### src/rtl/shift_sequencer_pkg.sv
// Shared opcode and FSM state encodings for the shift sequencer and its requesters.
package shift_sequencer_pkg;

  typedef enum logic [1:0] {
    OP_LSL = 2'b00,
    OP_LSR = 2'b01,
    OP_ROL = 2'b10,
    OP_ROR = 2'b11
  } op_t;

  typedef enum logic [1:0] {
    ST_IDLE = 2'b00,
    ST_P1   = 2'b01,
    ST_P2   = 2'b10,
    ST_DONE = 2'b11
  } state_t;

  // Rotates take a second pass; op[0] picks the first-pass direction.
  function automatic logic is_rotate(input op_t op);
    return op[1];
  endfunction

endpackage

### src/rtl/n_bit_shifter.sv
// Combinational logical shifter: ctrl 0 shifts left, ctrl 1 shifts right, zero fill.
module n_bit_shifter #(
  parameter int max_s_bits = 3,
  localparam int N = 2 ** max_s_bits
) (
  input  logic [N-1:0]          a,
  input  logic [max_s_bits-1:0] b,
  input  logic                  ctrl,
  output logic [N-1:0]          y
);

  assign y = ctrl ? (a >> b) : (a << b);

endmodule

### src/rtl/shift_sequencer.sv
// Round-robin sequencer sharing one logical shifter between two requesters;
// rotates are built from two opposite-direction passes ORed together.
module shift_sequencer
  import shift_sequencer_pkg::*;
#(
  parameter int max_s_bits = 3,
  localparam int N = 2 ** max_s_bits
) (
  input  logic         clk,
  input  logic         rst_n,
  input  logic         req0,
  input  logic         req1,
  input  logic [1:0]   op0,
  input  logic [1:0]   op1,
  input  logic [N-1:0] a0,
  input  logic [N-1:0] a1,
  input  logic [N-1:0] b0,
  input  logic [N-1:0] b1,
  output logic         ack0,
  output logic         ack1,
  output logic         busy,
  output logic [N-1:0] result,
  output logic         done,
  output logic         done_id,
  output state_t       state
);

  // Handshake: req is a level held by the requester; ack is combinational and
  // only asserted in IDLE. The rising edge where req && ack are both high is the
  // transfer: operands are captured there and the requester may then drop req.

  op_t                   op_r;
  logic [N-1:0]          a_r;
  logic [max_s_bits-1:0] b_r;
  logic                  id_r;
  logic                  prio;
  logic [N-1:0]          acc;
  logic [N-1:0]          acc_next;

  logic [max_s_bits-1:0] sh_b;
  logic                  sh_ctrl;
  logic [N-1:0]          sh_y;

  logic unused_b_hi;
  assign unused_b_hi = ^{b0[N-1:max_s_bits], b1[N-1:max_s_bits]};

  // prio == 0 favours req0 on a tie, prio == 1 favours req1.
  assign ack0 = rst_n && (state == ST_IDLE) && req0 && (!req1 || !prio);
  assign ack1 = rst_n && (state == ST_IDLE) && req1 && (!req0 ||  prio);

  assign busy    = (state != ST_IDLE);
  assign done    = (state == ST_DONE);
  assign done_id = done & id_r;

  // Second pass shifts the opposite way by (N - b) mod N to recover the wrapped bits.
  always_comb begin
    sh_b     = b_r;
    sh_ctrl  = op_r[0];
    acc_next = sh_y;
    if (state == ST_P2) begin
      sh_b     = '0 - b_r;
      sh_ctrl  = ~op_r[0];
      acc_next = acc | sh_y;
    end
  end

  n_bit_shifter #(.max_s_bits(max_s_bits)) u_shifter (
    .a    (a_r),
    .b    (sh_b),
    .ctrl (sh_ctrl),
    .y    (sh_y)
  );

  always_ff @(posedge clk) begin
    if (!rst_n) begin
      state  <= ST_IDLE;
      op_r   <= OP_LSL;
      a_r    <= '0;
      b_r    <= '0;
      id_r   <= 1'b0;
      prio   <= 1'b0;
      acc    <= '0;
      result <= '0;
    end else begin
      case (state)
        ST_IDLE: begin
          if (ack0 || ack1) begin
            op_r  <= ack1 ? op_t'(op1) : op_t'(op0);
            a_r   <= ack1 ? a1 : a0;
            b_r   <= ack1 ? b1[max_s_bits-1:0] : b0[max_s_bits-1:0];
            id_r  <= ack1;
            prio  <= ~ack1;
            state <= ST_P1;
          end
        end
        ST_P1: begin
          acc <= acc_next;
          if (is_rotate(op_r)) begin
            state <= ST_P2;
          end else begin
            result <= acc_next;
            state  <= ST_DONE;
          end
        end
        ST_P2: begin
          acc    <= acc_next;
          result <= acc_next;
          state  <= ST_DONE;
        end
        ST_DONE: begin
          state <= ST_IDLE;
        end
        default: state <= ST_IDLE;
      endcase
    end
  end

endmodule

### config.mk
export PLATFORM = ihp-sg13g2
export DESIGN_NAME = shift_sequencer
export DESIGN_NICKNAME = d
export VERILOG_FILES = /design/src/rtl/shift_sequencer_pkg.sv /design/src/rtl/n_bit_shifter.sv /design/src/rtl/shift_sequencer.sv
export SDC_FILE = /design/constraint.sdc
export NUM_CORES = 1
export LEC_CHECK = 0
export BUFFER_PORTS_ARGS = -buffer_cell sg13g2_buf_2
export CORE_MARGIN = 24
export CORE_UTILIZATION = 50
export CTS_CLUSTER_SIZE = 7
export DETAILED_ROUTE_END_ITERATION = 7
export GPL_ROUTABILITY_DRIVEN = 0
export PLACE_DENSITY = 0.73
export SKIP_LAST_GASP = 1
export SLEW_MARGIN = 40
export SYNTH_ARGS = -nofsm -noshare
export SYNTH_HDL_FRONTEND = slang
export SYNTH_SLANG_ARGS = --single-unit
### constraint.sdc
create_clock -name clk -period 1.5 [get_ports clk]
set_input_delay 0.15 -clock clk [delete_from_list [all_inputs] [get_ports clk]]
set_output_delay 0.15 -clock clk [all_outputs]
set_load 0.03 [all_outputs]
Word level (Yosys, flattened, before mapping)
Cells that the tools add are included.
{ "word_totals": {"out_inout_bits": 15, "input_bits": 40, "regBits": 33, "word_cells": 49} }
{ "op_classes": {"eq_ne": 5, "n_bitwise": 4, "n_addsub": 1, "reduce_logical": 17, "muxes": 12, "shift": 2} }
{ "ops": {"columns": ["operator", "n"], "rows": [
  ["8-bit two-way mux", 4],
  ["8-bit one-hot mux with 2 select lines", 1],
  ["8-bit OR", 1],
  ["2-bit one-hot mux with 4 select lines", 1],
  ["8-bit by 3-bit left shift with 8-bit output", 1],
  ["8-bit by 3-bit right shift with 8-bit output", 1],
  ["3-bit two-way mux", 2],
  ["1-bit logical AND", 5],
  ["2-bit equality test, second input constant", 2],
  ["2-bit two-way mux", 2],
  ["2-bit AND reduction", 2],
  ["2-bit nonzero test", 2],
  ["1-bit zero test", 3],
  ["1-bit logical OR", 3],
  ["1-bit by 3-bit subtractor with 3-bit output, first input constant", 1],
  ["2-bit by 1-bit equality test with 1-bit output, second input constant", 1],
  ["2-bit zero test", 1],
  ["1-bit two-way mux", 2],
  ["2-bit by 1-bit inequality test with 1-bit output, second input constant", 1],
  ["2-bit inequality test, second input constant", 1],
  ["1-bit inverter", 2],
  ["2-bit OR reduction", 1],
  ["1-bit AND", 1]
]} }

Depth between registers and ports, before layout
Gate-level depths: netlist of run 1.
{ "logic_depth": {"ltp_word": 8, "ltp_mapped": 9, "depth_no_buf": 6} }

By module
Synthesis of run 1 repeated with hierarchy kept, for this count alone.
{ "hier_totals": {"hier_cells": 260, "area_unflattened_um2": 4066.9} }
{ "modules_own_cells": {"columns": ["module", "instances", "area_each_um2", "cells_per_inst"], "rows": [
  ["shift_sequencer", 1, 3038.3, 175],
  ["n_bit_shifter", 1, 1028.6, 85]
]} }

Least setup slack after synthesis of run 1
No wires, ideal clock.
{ "synth_path": {"kind": "register -> register", "startpoint": "register state[1]", "endpoint": "register acc[5]", "setup_slack_ns": 0.100, "stages_incl_launch_ff": 9, "n_path_buf": 2, "period_less_slack_ns": 1.400, "setup_time_ns": 0.128, "t_arrival_ns": 1.272, "cell_sequence": "dfrbpq_1 > buf_8 > nor2b_2 > buf_8 > xnor2_1 > mux2_1 > mux2_1 > a221oi_1 > a21oi_1"} }
{ "synth_via": {"elab_chain_cells": 6, "word_cells_on_any_way": 10} }
{ "synth_lines": {"columns": ["item", "line_no", "source"], "rows": [
  ["from (decl)", "shift_sequencer.sv:25", "output state_t state"],
  ["from (signal assigned)", "shift_sequencer.sv:76", "state <= ST_IDLE;"],
  ["from (signal assigned)", "shift_sequencer.sv:93", "state <= ST_P1;"],
  ["from (signal assigned)", "shift_sequencer.sv:99", "state <= ST_P2;"],
  ["2-bit equality test", "shift_sequencer.sv:60, shift_sequencer.sv:85", null],
  ["3-bit two-way mux", "shift_sequencer.sv:60", "if (state == ST_P2) begin"],
  ["8-bit by 3-bit left shift with 8-bit output / 8-bit by 3-bit right shift with 8-bit output (equally long branches)", "n_bit_shifter.sv:12", "assign y = ctrl ? (a >> b) : (a << b);"],
  ["8-bit two-way mux", "n_bit_shifter.sv:12", null],
  ["8-bit OR", "shift_sequencer.sv:63", "acc_next = acc | sh_y;"],
  ["8-bit two-way mux", "shift_sequencer.sv:60", null],
  ["to (signal assigned)", "shift_sequencer.sv:97", "acc <= acc_next;"],
  ["to (signal assigned)", "shift_sequencer.sv:106", "acc <= acc_next;"],
  ["to (decl)", "shift_sequencer.sv:37", "logic [N-1:0] acc;"]
]} }
Parallel ways exist; a longest one is shown, timed or not.
A chain may end at the register's enable or synchronous reset.

Worst setup path in the final report of run 1
{ "layout_path": {"startpoint": "register state[0]", "endpoint": "register acc[5]"} }
Same word-level chain as after synthesis.

==> results.md, run 1 <==
* Root Driver: buf_4
* CP max-delay cell: nand3_1
* Synth Area per Inst at 15.6 um^2
* Crit Path Category: reg -> reg
* Crit Path Max Fanout at 8
* CTS Hold Bufs at 0
* Seq/Total Area, Yosys at 0.412
* Worst Hold Class: in -> reg
* Combinational share of power at 0.254
* Via density at about 6.1
* Switching Fraction at 0.260
* RSZ-0062 raised after global routing: no
* Clk Latency, worst-skew pair at about 0.23 ns
* H-tree Lvls at 3
* Power Total at 0.00258 W
* Largest net degree at the start of global routing at 9
* Core Box Area at between 7000 and 8000 um^2
* Hold Violations, Final at 0
* Final hold slack at 0.113 ns
* Synth Warn # at 1
* Initial Util at 0.534
* Crit Reg-Reg Endpoint: acc[5]
* PostCTS Resize Cnt at 0
* Share of layout cells above drive strength 1 at 0.181
* Grt ovf at 0
* Critical Path AT at around 1.5 ns
* Crit. Startpoint: state[0]
* Wire length per cell at about 23 um
* Vias in the first global route at between 2000 and 2500
* Most used cell, CP: nand3_1
* Dpl hpwl at between 6000 and 7000 um
* CTS tree: built
* Clock network fraction of total power at 0.181
* Most frequent cells in the layout: buf_2 (49), dfrbpq_1 (33), tiehi (33), o21ai_1 (27)
* Crit-path max cell delay at 0.31 ns
* Pins Over Slew Limit at 0
* Port bufs at 44
* Static Leakage at 179 nW
* Tapcells at 0
* R2R cell count at 5
* Pins over their fanout limit at 0
* Final cell count without fillers at ~350
* Crit path cell chain: nand2b_1 > nand3_1 > nand3_1 > a221oi_1 > a21oi_1
* Final period util at 0.909
* Filler instances at ~400
* Post-CTS setup buffers at 0
* Power Density at ~540 nW/um^2
* Max Cap Viol at 0
* Chip width at between 100 and 150 um
* CTS Sinks at 33
* Wire length on Metal3 at ~3700 um
* Clock transition at path regs at 0.04 ns
* Synth-to-layout area growth at 22.0%
* Internal power at around 0.0019 W
* First-pass GRT wire length at between 10000 and 15000 um
* Internal reg-to-reg setup slack at between 0.1 and 0.15 ns
* Pre-antenna DRT Iters at 4
* WL final at about 8000 um
* Post-synthesis register bit count at 33
* FMAX at ~0.73 GHz
* Nets at just under 400
* RR Startpoint: state[0]
* Die area at 18600 um^2
* Mapped cell area at 3920 um^2
* Worst setup margin at 0.136 ns
* Outcome: complete, no violations
* Drt drc at 0
* DRT iter0 DRCs at 120
* Clk buf depth at 2
* Slew HR at 0.859
* NetSw at 0.000669 W
* Antenna violations before repair at 0
* Total placed cells including tap cells at 337
* Die height at about 140 um
* Worst-Margin Slew at 0.354 ns
* Seq pwr share at 0.566
* Pre-CTS WS at 0.147 ns
* Final setup vio count at 0
* Total GRT Usage at 0.0632
* Sequential Area at ~1600 um^2
* IO Pins at 55
* Worst VDD drop at approximately 5.3 mV
* Setup Skew at about 0.0036 ns
* DRT Metal2 WL at just over 4000 um
* Setup TNS at 0 ns
* Total CTS buffers at 9
* Startpoint types: flop
* Antenna diodes at 0
* Wire length on Metal4 at a little over 500 um
* Final min period at ~1.4 ns
* Cells after synthesis at 252
* Post-route ant nets at 0
* Commonest non-fill, non-tap cell in the layout: buf_2
* End point of the critical path: acc[5]
* Worst EP required at ~1.6 ns
* Via count at ~2100
* Yosys cell types at 30
* Multi-input gate area at just over 2000 um^2
* Worst Setup End Kind: flop
* Row cnt at 22
==> through the flow <==
step                      instance area [um^2]   util
final                                     4780  0.651
after global routing                      4780  0.651
after floorplan                           4150      -
after global placement                    4620  0.628
after CTS                                 4780  0.651
after detailed placement                  4620  0.628
==> how the worst min path moves through the flow <==
stage | start | endpoint | slack, ns | cells past startpoint
floorplan | id_r | id_r | 0.27 | 2
CTS | a1[4] | a_r[4] | 0.10 | 3
finish | a1[4] | a_r[4] | 0.11 | 3
global route | a1[4] | a_r[4] | 0.09 | 3
detailed placement | id_r | id_r | 0.29 | 2
global placement | id_r | id_r | 0.29 | 2
==> registers in the layout, indices dropped and copies added (netlist names) <==
| name | cells |
|---|---|
| state | 2 |
| result | 8 |
| id_r | 1 |
| prio | 1 |
| b_r | 3 |
| op_r | 2 |
| acc | 8 |
| a_r | 8 |
==> logic make-up (layout without fill, tap and decap cells) <==
| logic type | after synthesis | count (layout) | synth area share |
|---|---|---|---|
| AOI/OAI and AO/OA | 70 | 70 | 0.173 |
| xor gates and xnor gates | 3 | 3 | 0.0111 |
| buffers and inverters | 28 | 97 | 0.0616 |
| DFF | 33 | 33 | 0.412 |
| muxes | 19 | 19 | 0.124 |
| other | 1 | 33 | 0.00185 |
| and+or+nand+nor | 98 | 98 | 0.216 |
==> cell type report <==
class,instances,area share
Timing Repair Buffer,73,0.138
Sequential cell,33,0.338
Inverter,8,0.00948
Multi-Input combinational cell,190,0.430
Tie cell,33,0.0501
Clock inverter,7,0.00796
Clock buffer,9,0.0273
==> cells in the mapped netlist, drive strengths merged <==
cell type	instances	area, um^2
a21o	3	38.1
tiehi	1	7.26
a22oi	16	174
nand3	8	72.6
mux4	7	267
nand4	10	109
and3	1	12.7
and4	1	14.5
or2	2	18.1
inv	8	45.4
o21ai	27	245
mux2	12	218
a21oi	23	209
nor2b	1	12.7
dfrbpq	33	1620
xnor2	2	29.0
xor2	1	14.5
a221oi	1	14.5
nand2	20	145
nand2b	3	27.2
nand3b	1	12.7
nor3	12	109
nor2	24	178
and2	15	136
buf	20	196
==> per-layer routing <==
| layer | GRT usage | share of wire | vias up |
|---|---|---|---|
| Metal1 | - | - | 1104 |
| Metal2 | 0.155 | 0.49 | 959 |
| Metal3 | 0.102 | 0.45 | 83 |
| Metal4 | 0.00202 | 0.061 | 0 |
| Metal5 | 0 | 0 | - |
==> power by group through the flow <==
stage	clock network, W	logic (W)	registers [W]
2_1_floorplan	0	0.000429	0.00149
3_3_place_gp	0	0.000641	0.00147
3_5_place_dp	0	0.000652	0.00147
4_1_cts	0.000480	0.000654	0.00146
5_1_grt	0.000525	0.000716	0.00147
6_report	0.000466	0.000654	0.00146
==> critical path: cells and delay by family (launching register included) <==
family / cells / cell delay, ns
DFF: 1 / 0.24
and+or+nand+nor: 3 / 0.61
AOI/OAI and AO/OA: 2 / 0.38
No activity file was read; power rests on OpenSTA's default activity.
==> run 2: changes to the inputs <==
--- a/config.mk
+++ b/config.mk
@@ -6,12 +6,14 @@
 export NUM_CORES = 1
 export LEC_CHECK = 0
 export BUFFER_PORTS_ARGS = -buffer_cell sg13g2_buf_2
+export CORE_ASPECT_RATIO = 0.6
 export CORE_MARGIN = 24
 export CORE_UTILIZATION = 50
 export CTS_CLUSTER_SIZE = 7
 export DETAILED_ROUTE_END_ITERATION = 7
 export GPL_ROUTABILITY_DRIVEN = 0
 export PLACE_DENSITY = 0.73
+export REMOVE_ABC_BUFFERS = 1
 export SKIP_LAST_GASP = 1
 export SLEW_MARGIN = 40
 export SYNTH_ARGS = -nofsm -noshare
==> run 2 against run 1 <==
Maximum frequency fell by 3.7%. Largest power group unchanged. Final area up 0.83%. Combinational power hardly changed. Global-route usage is essentially flat. Critical endpoint is now result[6]. Clock skew is essentially flat. First-iteration DRC count is 6.7% higher. Routed wire length increased by 3.5%. Clock-buffer cell count is the same.
==> results.md, run 2 (synthesis results as in run 1) <==
* Outcome: complete, no violations
* Via density at 5.70 (-6.2%)
* CTS Sinks at 33 (unchanged)
* H-tree Lvls at 3 (unchanged)
* First-pass GRT wire length at 13600 um (+3.8%)
* Final min period at 1.42 ns (+0.0518 ns)
* Worst Hold Class: in -> reg
* Row cnt at 17 (-23%)
* Dpl hpwl at 6750 um (+4.6%)
* Nets at 394 (+1.5%)
* Die area at 18900 um^2 (+1.5%)
* Max Cap Viol at 0 (unchanged)
* Wire length on Metal4 at 155 um (-69%)
* Crit. Startpoint: b_r[0]
* Slew HR at 0.870 (+0.0108)
* DRT iter0 DRCs at 128 (+6.7%)
* Via count at 2047 (-4.6%)
* Clk Latency, worst-skew pair at 0.23 ns (about the same)
* Tapcells at 0 (unchanged)
* RSZ-0062 raised after global routing: no
* Synth-to-layout area growth at 23.0%
* Antenna diodes at 0 (unchanged)
* Crit Path Max Fanout at 8 (unchanged)
* Post-route ant nets at 0 (unchanged)
* Largest net degree at the start of global routing at 9 (unchanged)
* Clock transition at path regs at 0.04 ns (about the same)
* Wire length on Metal3 at 4120 um (+12%)
* Setup Skew at 0.00380 ns (+0.000158 ns)
* Worst VDD drop at 4.21 mV (-20%)
* Clk buf depth at 2 (unchanged)
* Worst-Margin Slew at 0.326 ns (-0.0271 ns)
* FMAX at 0.706 GHz (-3.7%)
* Chip width at 162 um (+19%)
* Pins over their fanout limit at 0 (unchanged)
* Crit Reg-Reg Endpoint: result[6]
* Initial Util at 0.534 (about the same)
* RR Startpoint: b_r[0]
* Vias in the first global route at 2187 (+0.97%)
* Share of layout cells above drive strength 1 at 0.184 (+0.00254)
* Startpoint types: flop
* Grt ovf at 0 (unchanged)
* Hold Violations, Final at 0 (unchanged)
* Filler instances at 396 (-1.5%)
* Die height at 117 um (-15%)
* Commonest non-fill, non-tap cell in the layout: buf_2
* Power Density at 533 nW/um^2 (-0.99%)
* End point of the critical path: result[6]
* Worst Setup End Kind: flop
* Util after Layout at 0.657 (+0.00576)
* Setup TNS at 0 ns (unchanged)
* Static Leakage at 178 nW (-0.16%)
* Core Box Area at 7340 um^2 (about the same)
* Total GRT Usage at 0.0632 (about the same)
* Wire length per cell at 23.8 um (+1.7%)
* Most frequent cells in the layout: buf_2 (47), tiehi (33), dfrbpq_1 (32), buf_1 (29), o21ai_1 (27)
* Final period util at 0.944 (+0.0346)
* Final setup vio count at 0 (unchanged)
* Port bufs at 44 (unchanged)
* Drt drc at 0 (unchanged)
* Antenna violations before repair at 0 (unchanged)
* Worst EP required at 1.60 ns (about the same)
* Internal reg-to-reg setup slack at 0.08 ns (-0.05 ns)
* Total CTS buffers at 9 (unchanged)
* Largest registers: a_r: 8 flops, acc: 8 flops, result: 8 flops
* Pre-antenna DRT Iters at 4 (unchanged)
* Crit Path Category: reg -> reg
* Pins Over Slew Limit at 0 (unchanged)
* R2R cell count at 7 (+2)
* CTS Hold Bufs at 0 (unchanged)
* Sequential Area at 1620 um^2 (+0.11%)
* Critical Path AT at 1.52 ns (+0.07 ns)
* DRT Metal2 WL at 4250 um (+4.7%)
* Multi-input gate area at 2060 um^2 (+0.26%)
* IO Pins at 55 (unchanged)
* WL final at 8530 um (+3.5%)
* Root Driver: buf_4
* CTS tree: built
-- run 2: cell type report --
cell class	instances	share of cell area
tie cells	33	0.0496
repair buffers	79	0.143
flip-flops and latches	33	0.335
multi-input cells	190	0.427
clock inverters	7	0.00790
inverters	8	0.00978
clock buffers	9	0.0271
-- run 2: timing repair --
action | CTS | global route
setup buffers | 0 | 8
endpoints found under the setup margin | 2 | 10
gates resized for setup | 3 | 5
pin swaps | 0 | 2
-- run 2: through the flow --
stage | worst slack, ns | power (W) | area (um^2) | std cells | hold WS, ns
after floorplan | -0.110 | 0.00187 | 3960 | 264 | 0.237
final | 0.0840 | 0.00257 | 4820 | 359 | 0.107
after detailed placement | 0.0780 | 0.00211 | 4570 | 335 | 0.287
after global routing | 0.000303 | 0.00271 | 4820 | 359 | 0.0776
after CTS | -0.0266 | 0.00257 | 4750 | 351 | 0.0968
after global placement | 0.140 | 0.00209 | 4570 | 335 | 0.285
-- run 2: per-layer routing --
metal / GRT usage / part of all wire
Metal4: 0 / 0.018
Metal3: 0.111 / 0.48
Metal2: 0.145 / 0.50
Metal5: 0 / 0
-- run 2: report_power, final --
group / internal, W / switching [W] / total [W]
clock: 0.000233 / 0.000222 / 0.000456
combinational: 0.000289 / 0.000366 / 0.000655
sequential: 0.00138 / 0.0000826 / 0.00146
total: 0.00190 / 0.000671 / 0.00257
-- run 2: worst min-delay path by stage --
stage          startpoint  endpoint  slack (ns)  cells past startpoint
2_1_floorplan       rst_n  state[1]        0.24                      1
3_3_place_gp         id_r      id_r        0.28                      2
3_5_place_dp         id_r      id_r        0.29                      2
4_1_cts             a1[1]    a_r[1]         0.1                      3
5_1_grt             a1[3]    a_r[3]        0.08                      3
6_report            a1[1]    a_r[1]        0.11                      3
-- run 2: worst max-delay path, cell delays in order (launching register included) --
cell	delay [ns]
dfrbpq_1	0.25
buf_1	0.20
buf_1	0.18
mux2_1	0.20
and2_1	0.08
o21ai_1	0.13
and3_1	0.17
a21oi_1	0.08
